### src/rtl/board_cursor_ctrl_pkg.sv
// Shared board/UI definitions: piece and colour codes, selection FSM states,
// and the square-address width helper used by the cursor controller.
package board_cursor_ctrl_pkg;

  localparam logic [2:0] PIECE_EMPTY  = 3'd0;
  localparam logic [2:0] PIECE_PAWN   = 3'd1;
  localparam logic [2:0] PIECE_KNIGHT = 3'd2;
  localparam logic [2:0] PIECE_BISHOP = 3'd3;
  localparam logic [2:0] PIECE_ROOK   = 3'd4;
  localparam logic [2:0] PIECE_QUEEN  = 3'd5;
  localparam logic [2:0] PIECE_KING   = 3'd6;

  localparam logic COLOR_WHITE = 1'b0;
  localparam logic COLOR_BLACK = 1'b1;

  typedef enum logic [1:0] {
    SEL_SRC   = 2'd0,
    SEL_DST   = 2'd1,
    WAIT_DONE = 2'd2
  } sel_state_t;

  function automatic int unsigned sq_addr_w(input int unsigned row_bits,
                                            input int unsigned col_bits);
    return row_bits + col_bits;
  endfunction

endpackage

### src/rtl/board_cursor_ctrl_btn_repeat.sv
// Per-button edge detector plus hold-to-repeat timer; step is combinational so
// the action lands on the same edge that first samples the button high.
module board_cursor_ctrl_btn_repeat #(
  parameter int unsigned REPEAT_DELAY  = 25_000_000,
  parameter int unsigned REPEAT_PERIOD = 5_000_000
) (
  input  logic CLK,
  input  logic RESET,
  input  logic btn,
  input  logic winner,
  output logic press,
  output logic step
);

  localparam int unsigned MAXV = (REPEAT_DELAY > REPEAT_PERIOD) ? REPEAT_DELAY : REPEAT_PERIOD;
  localparam int unsigned CW   = $clog2(MAXV + 1) + 1;
  localparam logic [CW-1:0] DLY = CW'(REPEAT_DELAY);
  localparam logic [CW-1:0] PER = CW'(REPEAT_PERIOD);

  logic          hist;
  logic          first;
  logic [CW-1:0] cnt;
  logic          rpt;
  logic          active;

  assign press  = btn & ~hist;
  assign active = btn & winner & (REPEAT_PERIOD != 0);

  always_comb begin
    rpt = 1'b0;
    if (active && !press) begin
      rpt = first ? (cnt == DLY) : (cnt == PER);
    end
  end

  assign step = press | rpt;

  // cnt holds the number of cycles since this button became the held winner,
  // restarted at each repeat step; a non-winner is held at zero.
  always_ff @(posedge CLK or negedge RESET) begin
    if (!RESET) begin
      hist  <= 1'b0;
      first <= 1'b1;
      cnt   <= '0;
    end else begin
      hist <= btn;
      if (!active) begin
        cnt   <= '0;
        first <= 1'b1;
      end else if (rpt) begin
        cnt   <= CW'(1);
        first <= 1'b0;
      end else begin
        cnt <= cnt + 1'b1;
      end
    end
  end

endmodule

### src/rtl/board_cursor_ctrl.sv
// Board cursor and two-step selection controller: moves the cursor from the
// direction buttons and issues from/to move requests over a req/done handshake.
module board_cursor_ctrl
  import board_cursor_ctrl_pkg::*;
#(
  parameter int unsigned ROW_BITS      = 3,
  parameter int unsigned COL_BITS      = 3,
  parameter int unsigned INIT_ROW      = 6,
  parameter int unsigned INIT_COL      = 4,
  parameter int unsigned WRAP          = 0,
  parameter int unsigned REPEAT_DELAY  = 25_000_000,
  parameter int unsigned REPEAT_PERIOD = 5_000_000
) (
  input  logic                         CLK,
  input  logic                         RESET,
  input  logic                         BtnU,
  input  logic                         BtnD,
  input  logic                         BtnL,
  input  logic                         BtnR,
  input  logic                         BtnC,
  input  logic                         cursor_owned,
  input  logic                         move_done,
  output logic [ROW_BITS+COL_BITS-1:0] cursor_addr,
  output logic [ROW_BITS+COL_BITS-1:0] selected_piece_addr,
  output logic                         hilite_selected_square,
  output logic                         move_req,
  output logic [ROW_BITS+COL_BITS-1:0] move_from,
  output logic [ROW_BITS+COL_BITS-1:0] move_to,
  output logic                         busy
);

  localparam int unsigned AW = sq_addr_w(ROW_BITS, COL_BITS);
  localparam logic [ROW_BITS-1:0] ROW_MAX = '1;
  localparam logic [COL_BITS-1:0] COL_MAX = '1;

  logic [ROW_BITS-1:0] row;
  logic [COL_BITS-1:0] col;
  logic [AW-1:0]       cur;
  logic                win_u, win_d, win_l, win_r;
  logic                step_u, step_d, step_l, step_r;
  logic                press_u, press_d, press_l, press_r;
  logic                c_hist;
  logic                c_press;
  sel_state_t          state;

  assign cur         = {row, col};
  assign cursor_addr = cur;
  assign c_press     = BtnC & ~c_hist;

  // Repeat timing follows the highest-priority button that is held.
  assign win_u = BtnU;
  assign win_d = BtnD & ~BtnU;
  assign win_l = BtnL & ~BtnU & ~BtnD;
  assign win_r = BtnR & ~BtnU & ~BtnD & ~BtnL;

  board_cursor_ctrl_btn_repeat #(.REPEAT_DELAY(REPEAT_DELAY), .REPEAT_PERIOD(REPEAT_PERIOD)) u_rep_u (
    .CLK(CLK), .RESET(RESET), .btn(BtnU), .winner(win_u), .press(press_u), .step(step_u)
  );
  board_cursor_ctrl_btn_repeat #(.REPEAT_DELAY(REPEAT_DELAY), .REPEAT_PERIOD(REPEAT_PERIOD)) u_rep_d (
    .CLK(CLK), .RESET(RESET), .btn(BtnD), .winner(win_d), .press(press_d), .step(step_d)
  );
  board_cursor_ctrl_btn_repeat #(.REPEAT_DELAY(REPEAT_DELAY), .REPEAT_PERIOD(REPEAT_PERIOD)) u_rep_l (
    .CLK(CLK), .RESET(RESET), .btn(BtnL), .winner(win_l), .press(press_l), .step(step_l)
  );
  board_cursor_ctrl_btn_repeat #(.REPEAT_DELAY(REPEAT_DELAY), .REPEAT_PERIOD(REPEAT_PERIOD)) u_rep_r (
    .CLK(CLK), .RESET(RESET), .btn(BtnR), .winner(win_r), .press(press_r), .step(step_r)
  );

  logic unused_press;
  assign unused_press = press_u ^ press_d ^ press_l ^ press_r;

  // One step per cycle, U > D > L > R; edges saturate unless WRAP is set.
  always_ff @(posedge CLK or negedge RESET) begin
    if (!RESET) begin
      row <= ROW_BITS'(INIT_ROW);
      col <= COL_BITS'(INIT_COL);
    end else if (step_u) begin
      if (row != '0 || WRAP != 0) row <= row - 1'b1;
    end else if (step_d) begin
      if (row != ROW_MAX || WRAP != 0) row <= row + 1'b1;
    end else if (step_l) begin
      if (col != '0 || WRAP != 0) col <= col - 1'b1;
    end else if (step_r) begin
      if (col != COL_MAX || WRAP != 0) col <= col + 1'b1;
    end
  end

  // Selection uses cur, the pre-step address, when BtnC coincides with a move.
  always_ff @(posedge CLK or negedge RESET) begin
    if (!RESET) begin
      state                  <= SEL_SRC;
      c_hist                 <= 1'b0;
      selected_piece_addr    <= '0;
      hilite_selected_square <= 1'b0;
      move_req               <= 1'b0;
      move_from              <= '0;
      move_to                <= '0;
      busy                   <= 1'b0;
    end else begin
      c_hist <= BtnC;
      case (state)
        SEL_SRC: begin
          if (c_press && cursor_owned) begin
            selected_piece_addr    <= cur;
            hilite_selected_square <= 1'b1;
            state                  <= SEL_DST;
          end
        end
        SEL_DST: begin
          if (c_press) begin
            if (cur == selected_piece_addr) begin
              hilite_selected_square <= 1'b0;
              state                  <= SEL_SRC;
            end else if (cursor_owned) begin
              selected_piece_addr <= cur;
            end else begin
              move_from <= selected_piece_addr;
              move_to   <= cur;
              move_req  <= 1'b1;
              busy      <= 1'b1;
              state     <= WAIT_DONE;
            end
          end
        end
        WAIT_DONE: begin
          if (move_done) begin
            move_req               <= 1'b0;
            busy                   <= 1'b0;
            hilite_selected_square <= 1'b0;
            state                  <= SEL_SRC;
          end
        end
        default: state <= SEL_SRC;
      endcase
    end
  end

endmodule

### config.mk
export PLATFORM = asap7
export DESIGN_NAME = board_cursor_ctrl
export DESIGN_NICKNAME = d
export VERILOG_FILES = /design/src/rtl/board_cursor_ctrl_pkg.sv /design/src/rtl/board_cursor_ctrl_btn_repeat.sv /design/src/rtl/board_cursor_ctrl.sv
export SDC_FILE = /design/constraint.sdc
export NUM_CORES = 1
export LEC_CHECK = 0
export ABC_AREA = 1
export ABC_CLOCK_PERIOD_IN_PS = 455
export BUFFER_PORTS_ARGS = -buffer_cell BUFx2_ASAP7_75t_R
export CAP_MARGIN = 25
export CELL_PAD_IN_SITES_DETAIL_PLACEMENT = 0
export CELL_PAD_IN_SITES_GLOBAL_PLACEMENT = 1
export CORE_ASPECT_RATIO = 1.5
export CORE_MARGIN = 1.2
export CORE_UTILIZATION = 30
export CORNER = BC
export CTS_BUF_LIST = BUFx16f_ASAP7_75t_R
export CTS_CLUSTER_SIZE = 28
export DETAILED_ROUTE_END_ITERATION = 7
export PLACE_DENSITY_LB_ADDON = 0.25
export SETUP_SLACK_MARGIN = 2.0
export SLEW_MARGIN = 20
export SYNTH_ARGS = -nofsm -noshare
export SYNTH_HDL_FRONTEND = slang
export SYNTH_HIERARCHICAL = 1
export SYNTH_MINIMUM_KEEP_SIZE = 0
export SYNTH_SLANG_ARGS = --single-unit
### constraint.sdc
# times in ps, capacitances in fF
create_clock -name CLK -period 455 [get_ports CLK]
set_clock_uncertainty 5 [all_clocks]
set_input_delay 45.5 -clock CLK [delete_from_list [all_inputs] [get_ports CLK]]
set_output_delay 45.5 -clock CLK [all_outputs]
set_load 1 [all_outputs]
### asap7_excerpts/config.mk
# Excerpt of asap7/config.mk
# The design's config.mk overrides what is set with ?=.
export DONT_USE_CELLS          = *x1p*_ASAP7* *xp*_ASAP7*
export DONT_USE_CELLS          += SDF* ICG*
export MIN_ROUTING_LAYER       ?= M2
export MIN_CLK_ROUTING_LAYER   ?= M4
export MAX_ROUTING_LAYER       ?= M7
### asap7_excerpts/tech.lef
# Excerpt of asap7/lef/asap7_tech_1x_201209.lef
LAYER M2
  TYPE ROUTING ;
  DIRECTION HORIZONTAL ;
  WIDTH 0.018 ;
  PITCH 0.045 0.036 ;
END M2
LAYER M3
  TYPE ROUTING ;
  DIRECTION VERTICAL ;
  PITCH 0.036 ;
  WIDTH 0.018 ;
END M3
LAYER M4
  TYPE ROUTING ;
  DIRECTION HORIZONTAL ;
  PITCH 0.048 ;
  WIDTH 0.024 ;
END M4
LAYER M5
  TYPE ROUTING ;
  DIRECTION VERTICAL ;
  PITCH 0.048 ;
  WIDTH 0.024 ;
END M5
LAYER M6
  TYPE ROUTING ;
  DIRECTION HORIZONTAL ;
  PITCH 0.064 ;
  WIDTH 0.032 ;
END M6
LAYER M7
  TYPE ROUTING ;
  DIRECTION VERTICAL ;
  PITCH 0.064 ;
  WIDTH 0.032 ;
  TYPE ROUTING ;
  DIRECTION VERTICAL ;
END M7
# Excerpt of asap7/lef/asap7sc7p5t_28_R_1x_220121a.lef
SITE asap7sc7p5t
  CLASS CORE ;
  SIZE 0.054 BY 0.270 ;
END asap7sc7p5t
### asap7_excerpts/setRC.tcl
# Excerpt of asap7/setRC.tcl
# kohm/um and fF/um, for estimates until the routed wires are extracted.
set_layer_rc -layer M2 -resistance 4.62311E-02 -capacitance 1.84542E-01
set_layer_rc -layer M3 -resistance 3.63251E-02 -capacitance 1.53955E-01
set_layer_rc -layer M4 -resistance 2.03083E-02 -capacitance 1.89434E-01
set_layer_rc -layer M5 -resistance 1.93005E-02 -capacitance 1.71593E-01
set_layer_rc -layer M6 -resistance 1.18619E-02 -capacitance 1.76146E-01
set_layer_rc -layer M7 -resistance 1.25311E-02 -capacitance 1.47030E-01
set_wire_rc -signal -resistance 3.23151E-02 -capacitance 1.73323E-01
set_wire_rc -clock -resistance 5.13971E-02 -capacitance 1.44549E-01
### asap7_excerpts/cells.lib
/* An excerpt, not the whole library; the values are those that the flow read. Cells: for some kinds
   of gate, the type with the most instances after synthesis. It also covers part of the worst setup
   path after layout. Delay tables are given for some arcs of that path, cut to the rows and columns
   near its slews and loads. Further tables are examples, with their first few index points only.
   Units and nominal conditions, the same in each file, are given once. Everything else is left out.
   */
/* asap7/lib/NLDM/asap7sc7p5t_INVBUF_RVT_FF_nldm_220122.lib.gz */
library (asap7sc7p5t_INVBUF_RVT_FF_nldm_211120) {
  delay_model : table_lookup;
  capacitive_load_unit (1,ff);
  leakage_power_unit : "1pW";
  time_unit : "1ps";
  voltage_unit : "1V";
  nom_temperature : 0;
  nom_voltage : 0.77;
  operating_conditions (PVT_0P77V_0C) {
    process : 1;
    temperature : 0;
    voltage : 0.77;
  }
  lu_table_template (delay_template_7x7_x1) {
    variable_1 : input_net_transition;
    variable_2 : total_output_net_capacitance;
  }
  cell (BUFx2_ASAP7_75t_R) {
    area : 0.0729;
    pin (Y) {
      direction : output;
      function : "A";
      max_capacitance : 92.16;
      timing () {
        related_pin : "A";
        timing_sense : positive_unate;
        timing_type : combinational;
        cell_rise (delay_template_7x7_x1) {
          index_1 ("5, 10");
          index_2 ("1.44, 2.88, 5.76, 11.52");
          values ( \
            "12.833, 15.1458, 19.2469, 27.0069", \
            "14.375, 16.6819, 20.7855, 28.5441" \
          );
        }
      }
    }
    pin (A) {
      direction : input;
      capacitance : 0.577042;
    }
  }
  cell (INVx1_ASAP7_75t_R) {
    area : 0.04374;
    leakage_power () {
      value : 32.6162;
    }
    pin (Y) {
      direction : output;
      function : "!A";
      max_capacitance : 46.08;
      timing () {
        related_pin : "A";
        timing_sense : negative_unate;
        timing_type : combinational;
        cell_fall (delay_template_7x7_x1) {
          index_1 ("5, 10, 20");
          index_2 ("1.44, 2.88, 5.76");
          values ( \
            "6.37879, 9.72935, 16.3992", \
            "7.93671, 11.3697, 17.9746", \
            "10.1602, 14.3589, 21.2492" \
          );
        }
      }
    }
    pin (A) {
      direction : input;
      capacitance : 0.683716;
    }
  }
}
/* asap7/lib/NLDM/asap7sc7p5t_SIMPLE_RVT_FF_nldm_211120.lib.gz */
library (asap7sc7p5t_SIMPLE_RVT_FF_nldm_250407) {
  lu_table_template (delay_template_7x7) {
    variable_1 : input_net_transition;
    variable_2 : total_output_net_capacitance;
  }
  cell (NAND2x1_ASAP7_75t_R) {
    area : 0.08748;
    cell_leakage_power : 73.0228;
    leakage_power () {
      value : 73.0228;
    }
    pin (Y) {
      direction : output;
      function : "(!A) + (!B)";
      max_capacitance : 46.08;
    }
    pin (A) {
      direction : input;
      capacitance : 1.07898;
    }
    pin (B) {
      direction : input;
      capacitance : 1.08055;
    }
  }
  cell (NOR2x1_ASAP7_75t_R) {
    area : 0.08748;
    cell_leakage_power : 45.8729;
    leakage_power () {
      value : 45.8729;
    }
    pin (Y) {
      direction : output;
      function : "(!A * !B)";
      max_capacitance : 46.08;
      timing () {
        related_pin : "A";
        timing_sense : negative_unate;
        timing_type : combinational;
        cell_fall (delay_template_7x7) {
          index_1 ("10, 20, 40, 80");
          index_2 ("1.44, 2.88");
          values ( \
            "10.2766, 13.7406", \
            "13.0528, 16.8839", \
            "16.8677, 21.8466", \
            "21.9238, 28.4973" \
          );
        }
      }
    }
    pin (A) {
      direction : input;
      capacitance : 1.08944;
    }
    pin (B) {
      direction : input;
      capacitance : 1.10419;
    }
  }
  cell (XOR2x2_ASAP7_75t_R) {
    area : 0.16038;
    pin (Y) {
      direction : output;
      function : "(A * !B) + (!A * B)";
      max_capacitance : 92.16;
      timing () {
        related_pin : "A";
        timing_sense : non_unate;
        timing_type : combinational;
        cell_rise (delay_template_7x7) {
          index_1 ("20, 40");
          index_2 ("1.44, 2.88, 5.76");
          values ( \
            "27.5547, 30.1879, 34.6614", \
            "31.3886, 34.001, 38.463" \
          );
        }
      }
    }
    pin (A) {
      direction : input;
      capacitance : 0.995826;
    }
    pin (B) {
      direction : input;
      capacitance : 1.08174;
    }
  }
}
/* asap7/lib/NLDM/asap7sc7p5t_SEQ_RVT_FF_nldm_220123.lib */
library (asap7sc7p5t_SEQ_RVT_FF_nldm_220123) {
  power_lut_template (passive_power_template_7x1) {
    variable_1 : input_transition_time;
  }
  cell (DFFASRHQNx1_ASAP7_75t_R) {
    area : 0.37908;
    leakage_power () {
      value : 190.671;
    }
    pin (QN) {
      direction : output;
      function : "IQN";
      max_capacitance : 46.08;
    }
    pin (CLK) {
      direction : input;
      capacitance : 0.503152;
      internal_power () {
        when : "(!D * !RESETN * !SETN * !QN)";
        rise_power (passive_power_template_7x1) {
          index_1 ("5, 10, 20");
          values ( \
            "0.3345, 0.32966, 0.324972" \
          );
        }
      }
    }
    pin (D) {
      direction : input;
      capacitance : 0.623429;
    }
    pin (RESETN) {
      direction : input;
      capacitance : 0.802909;
    }
    pin (SETN) {
      direction : input;
      capacitance : 1.16446;
    }
    ff (IQN,IQNN) {
      clear : "!SETN";
      clocked_on : "CLK";
      next_state : "!D";
      preset : "!RESETN";
    }
  }
}
* Use of the excerpt's cells after synthesis *
cells by type
  library cell                   count  area (um2)
  NOR2x1                         176    15.396
  NAND2x1                        162    14.172
  DFFASRHQNx1                    141    53.450
  INVx1                          126    5.511
  XOR2x2                         31     4.972
  BUFx2                          7      0.510
  types not in the excerpt (28)  351    41.611
  total                          994    135.623

* Worst setup path after layout, arc by arc *
Extracted parasitics: loads include the wires, and delays are computed at the effective capacitance, not at the whole load.

start of the path
  path kind = input port to flip-flop
  arrival at the input port = 45.5 ps

arc by arc
  library cell  pins    transitions   wire delay to the input (ps)  slew at the input (ps)  fanout  load capacitance (fF)  cell delay (ps)
  BUFx2         A -> Y  rise -> rise  0.1                           0.2                     1       1.17                   10.9
  BUFx2         A -> Y  rise -> rise  0.1                           6.8                     5       4.20                   17.4
  INVx1         A -> Y  rise -> fall  0.6                           16.1                    3       2.61                   12.4
  AND3x1        A -> Y  fall -> fall  0.2                           16.7                    2       1.95                   16.6
  NAND2x1       B -> Y  fall -> rise  0.2                           12.4                    2       2.20                   12.7
  INVx2         A -> Y  rise -> fall  0.2                           19.7                    13      13.23                  21.3
  NAND2x1       B -> Y  fall -> rise  0.9                           38.7                    1       1.19                   15.4
  NOR2x1        B -> Y  rise -> fall  0.1                           17.3                    1       1.48                   10.9
  NAND3x1       A -> Y  fall -> rise  0.1                           14.4                    2       2.43                   15.0
  NOR2x1        A -> Y  rise -> fall  0.1                           25.2                    2       1.99                   15.6
  AO21x1        B -> Y  fall -> fall  0.1                           17.8                    4       3.18                   24.3
  INVx1         A -> Y  fall -> rise  0.2                           19.6                    2       2.51                   14.7
  OR4x1         D -> Y  rise -> rise  0.1                           19.5                    1       0.73                   15.2
  AND3x1        B -> Y  rise -> rise  0.0                           7.4                     5       5.54                   31.4
  XOR2x2        A -> Y  rise -> rise  0.5                           37.9                    1       0.67                   29.6

end of the path
  data arrival time = 312.3 ps
  required time = 480.0 ps
  slack = 167.6 ps

==> impl_metrics.env <==
export IMPL_crit_required_ps=480
export IMPL_yosys_warnings=36
export IMPL_cellInternalPower_uw=868
export IMPL_placedInstanceArea_sq_um=148
export IMPL_m3_wirelength_microns=1340
export IMPL_power_ir_vdd_worst_v=0.00486
export IMPL_p_switching_uw=456
export IMPL_post_dp_hpwl_microns=1870
export IMPL_max_cap_violations=0
export IMPL_finalHoldViolations=0
export IMPL_setup_reg_to_reg_worst_slack_ps=175
export IMPL_final_fill_count=2201
export IMPL_grt_pass1_wl_microns=3930
export IMPL_die_area_sq_um=561
export IMPL_cts_tree="done"
export IMPL_final_period_utilization=0.632
export IMPL_clkLatencyLatePin_ps=49
export IMPL_arrival_ps=312
export IMPL_crit_path_end_kind="flop"
export IMPL_number_of_sinks_handled_by_clock_tree_synthesis=141
export IMPL_io_pin_count=36
export IMPL_worst_path_slowest_cell="AND3x1"
export IMPL_vias_per_cell=5.87
export IMPL_drt_drc_violations_left=0
export IMPL_die_w_microns=19.7
export IMPL_worst_slew_margin_rel=0.571
export IMPL_post_synth_inst_count=990
export IMPL_grt_max_degree=34
export IMPL_design_final_nets=1182
export IMPL_tightestPinTransition_ps=137
export IMPL_share_seq_of_total_power=0.316
export IMPL_fin_hold_ws_ps=9.34
export IMPL_drt_pass1_iter_count=4
export IMPL_critical_path_buf_inv_count=5
export IMPL_clock_fmax_mhz=3480
export IMPL_die_height_microns=28.4
export IMPL_fin_tns_setup_ps=0
export IMPL_route_detailed_wl_per_inst_microns=1.74
export IMPL_fin_ws_ps=168
export IMPL_detailedRoute_firstIterationViolations=215
export IMPL_setup_ws_pre_cts_ps=134
export IMPL_gp_congestion=0.528
export IMPL_worstPathCellList="BUFx2 > BUFx2 > INVx1 > AND3x1 > NAND2x1 > INVx2 > NAND2x1 > NOR2x1 > NAND3x1 > NOR2x1 > AO21x1 > INVx1 > OR4x1 > AND3x1 > XOR2x2"
export IMPL_cts_repair_timing_setup_buffer_count=0
export IMPL_syn_area_cell_sq_um=0.137
export IMPL_postLayoutCellArea_sq_um=155
export IMPL_area_growth_syn_to_layout_pct=14.5
export IMPL_worst_path_largest_cell_delay_ps=31
export IMPL_final_layout_size_suffix_gt1_frac=0.184
export IMPL_sw_frac_of_total=0.344
export IMPL_syn_area_sq_um=135
export IMPL_cts_root_buffer="BUFx16f"
export IMPL_design_core_area_sq_um=443
export IMPL_cts_path_max_buffers=2
export IMPL_routed_m2_length_microns=934
export IMPL_power_density_mw_per_mm2=8550
export IMPL_antenna_diode_count=0
export IMPL_timing_hold_worst_class="input port to async pin"
export IMPL_wl_microns=2390
export IMPL_grt_setup_unrepaired="false"
export IMPL_slew_violations=0
export IMPL_initial_utilization=0.305
export IMPL_cts_reportedPaths_clkPinSlew_ps=9
export IMPL_portBuffers=35
export IMPL_ant_nets=0
export IMPL_utilization=0.349
export IMPL_setup_worst_path_class="input port to flop"
export IMPL_grt_pass1_vias=7833
export IMPL_worst_path_dominant_cell_family="simple AND/OR/NAND/NOR gates"
export IMPL_routed_via_count=8075
export IMPL_leakage_component_of_the_power_uw=0.0718
export IMPL_setup_viol_count_final=0
export IMPL_power_combinational_fraction=0.247
export IMPL_run_status="finished, final reports clean"
export IMPL_post_route_min_period_ps=287
export IMPL_numCtsBuffers=17
export IMPL_overflow=0
export IMPL_startpoint_type="input port"
export IMPL_share_clk_of_total_power=0.437
export IMPL_m4_wirelength_microns=86
export IMPL_rows=95
export IMPL_ctsHtreeMaxLevel=4
export IMPL_timing_critical_path_fanout_max=13
export IMPL_grt_use_total=0.0544
-- layout by cell type, fill, tap and decap left out, drive strengths merged, types with 29 or more instances in the layout --
master / instances
XOR2: 31
AND3: 52
OAI21: 73
AND2: 31
NAND2: 184
TIEHI: 141
NOR2: 202
BUF: 65
INV: 147
DFFASRHQN: 141
NAND3: 29
-- power by group through the flow --
stage / Sequential [uW] / Combinational, uW / Clock, uW
2_1_floorplan: 406 / 280 / 0
6_report: 419 / 327 / 579
5_1_grt: 422 / 348 / 605
4_1_cts: 420 / 333 / 590
3_3_place_gp: 425 / 327 / 0
3_5_place_dp: 426 / 331 / 0
-- layer usage --
metal,up-vias,global-route usage,part of all wire
M7,-,0,0
M3,139,0.124,0.56
M2,4627,0.111,0.39
M6,0,0,0
M5,0,0.0140,0.015
M1,3280,-,-
M4,29,0.0136,0.036
-- state kept, by name, summed over array words and instances, names as in the netlist, 2 cells and up --
name / count
move_to: 6
state: 2
u_rep_r/cnt: 26
u_rep_d/cnt: 26
u_rep_u/cnt: 26
selected_piece_addr: 6
u_rep_l/cnt: 26
col: 3
move_from: 6
row: 3
-- worst paths after layout --
path                                        startpoint                endpoint  cells past startpoint
worst max-delay path                              BtnD                  col[0]                     15
worst min-delay path                             RESET         u_rep_l/cnt[12]                      2
worst max register to register         u_rep_u/cnt[15]                  col[0]                     11
worst min register to register  hilite_selected_square  hilite_selected_square                      1
max in group asynchronous                        RESET          u_rep_r/cnt[2]                      5
min in group CLK                                  BtnR            u_rep_r/hist                      2
-- through the flow --
stage                     total power (uW)  instances
final                                 1320       1375
after CTS                             1340       1375
after detailed placement               757       1335
after global placement                 753       1333
after floorplan                        686       1126
after global routing                  1370       1375
-- layout make-up --
class	count	area [sq um]	share of cell area
clock inverters	15	1.02	0.00659
flip-flops and latches	141	53.5	0.345
inverters	132	5.86	0.0379
multi-input cells	691	73.2	0.473
tie cells	141	6.17	0.0398
repair buffers	48	4.11	0.0266
well taps	190	5.54	0.0358
clock buffers	17	5.45	0.0352
-- worst reg2reg max path, delay by kind of cell, from the launching register on --
family                 cells  stage delay [ps]
flip-flops                 1               58
XOR/XNOR                   1               30
AO/OA/AOI/OAI              2               45
buffers and inverters      1               15
AND/OR/NAND/NOR            7              111
-- repair_timing --
item,4_1_cts,5_1_grt
endpoints found under the setup margin,0,0
hold endpoints to repair,23,0
hold buffers,8,0
gates resized for setup,0,0
(Power assumes the default switching activity.)
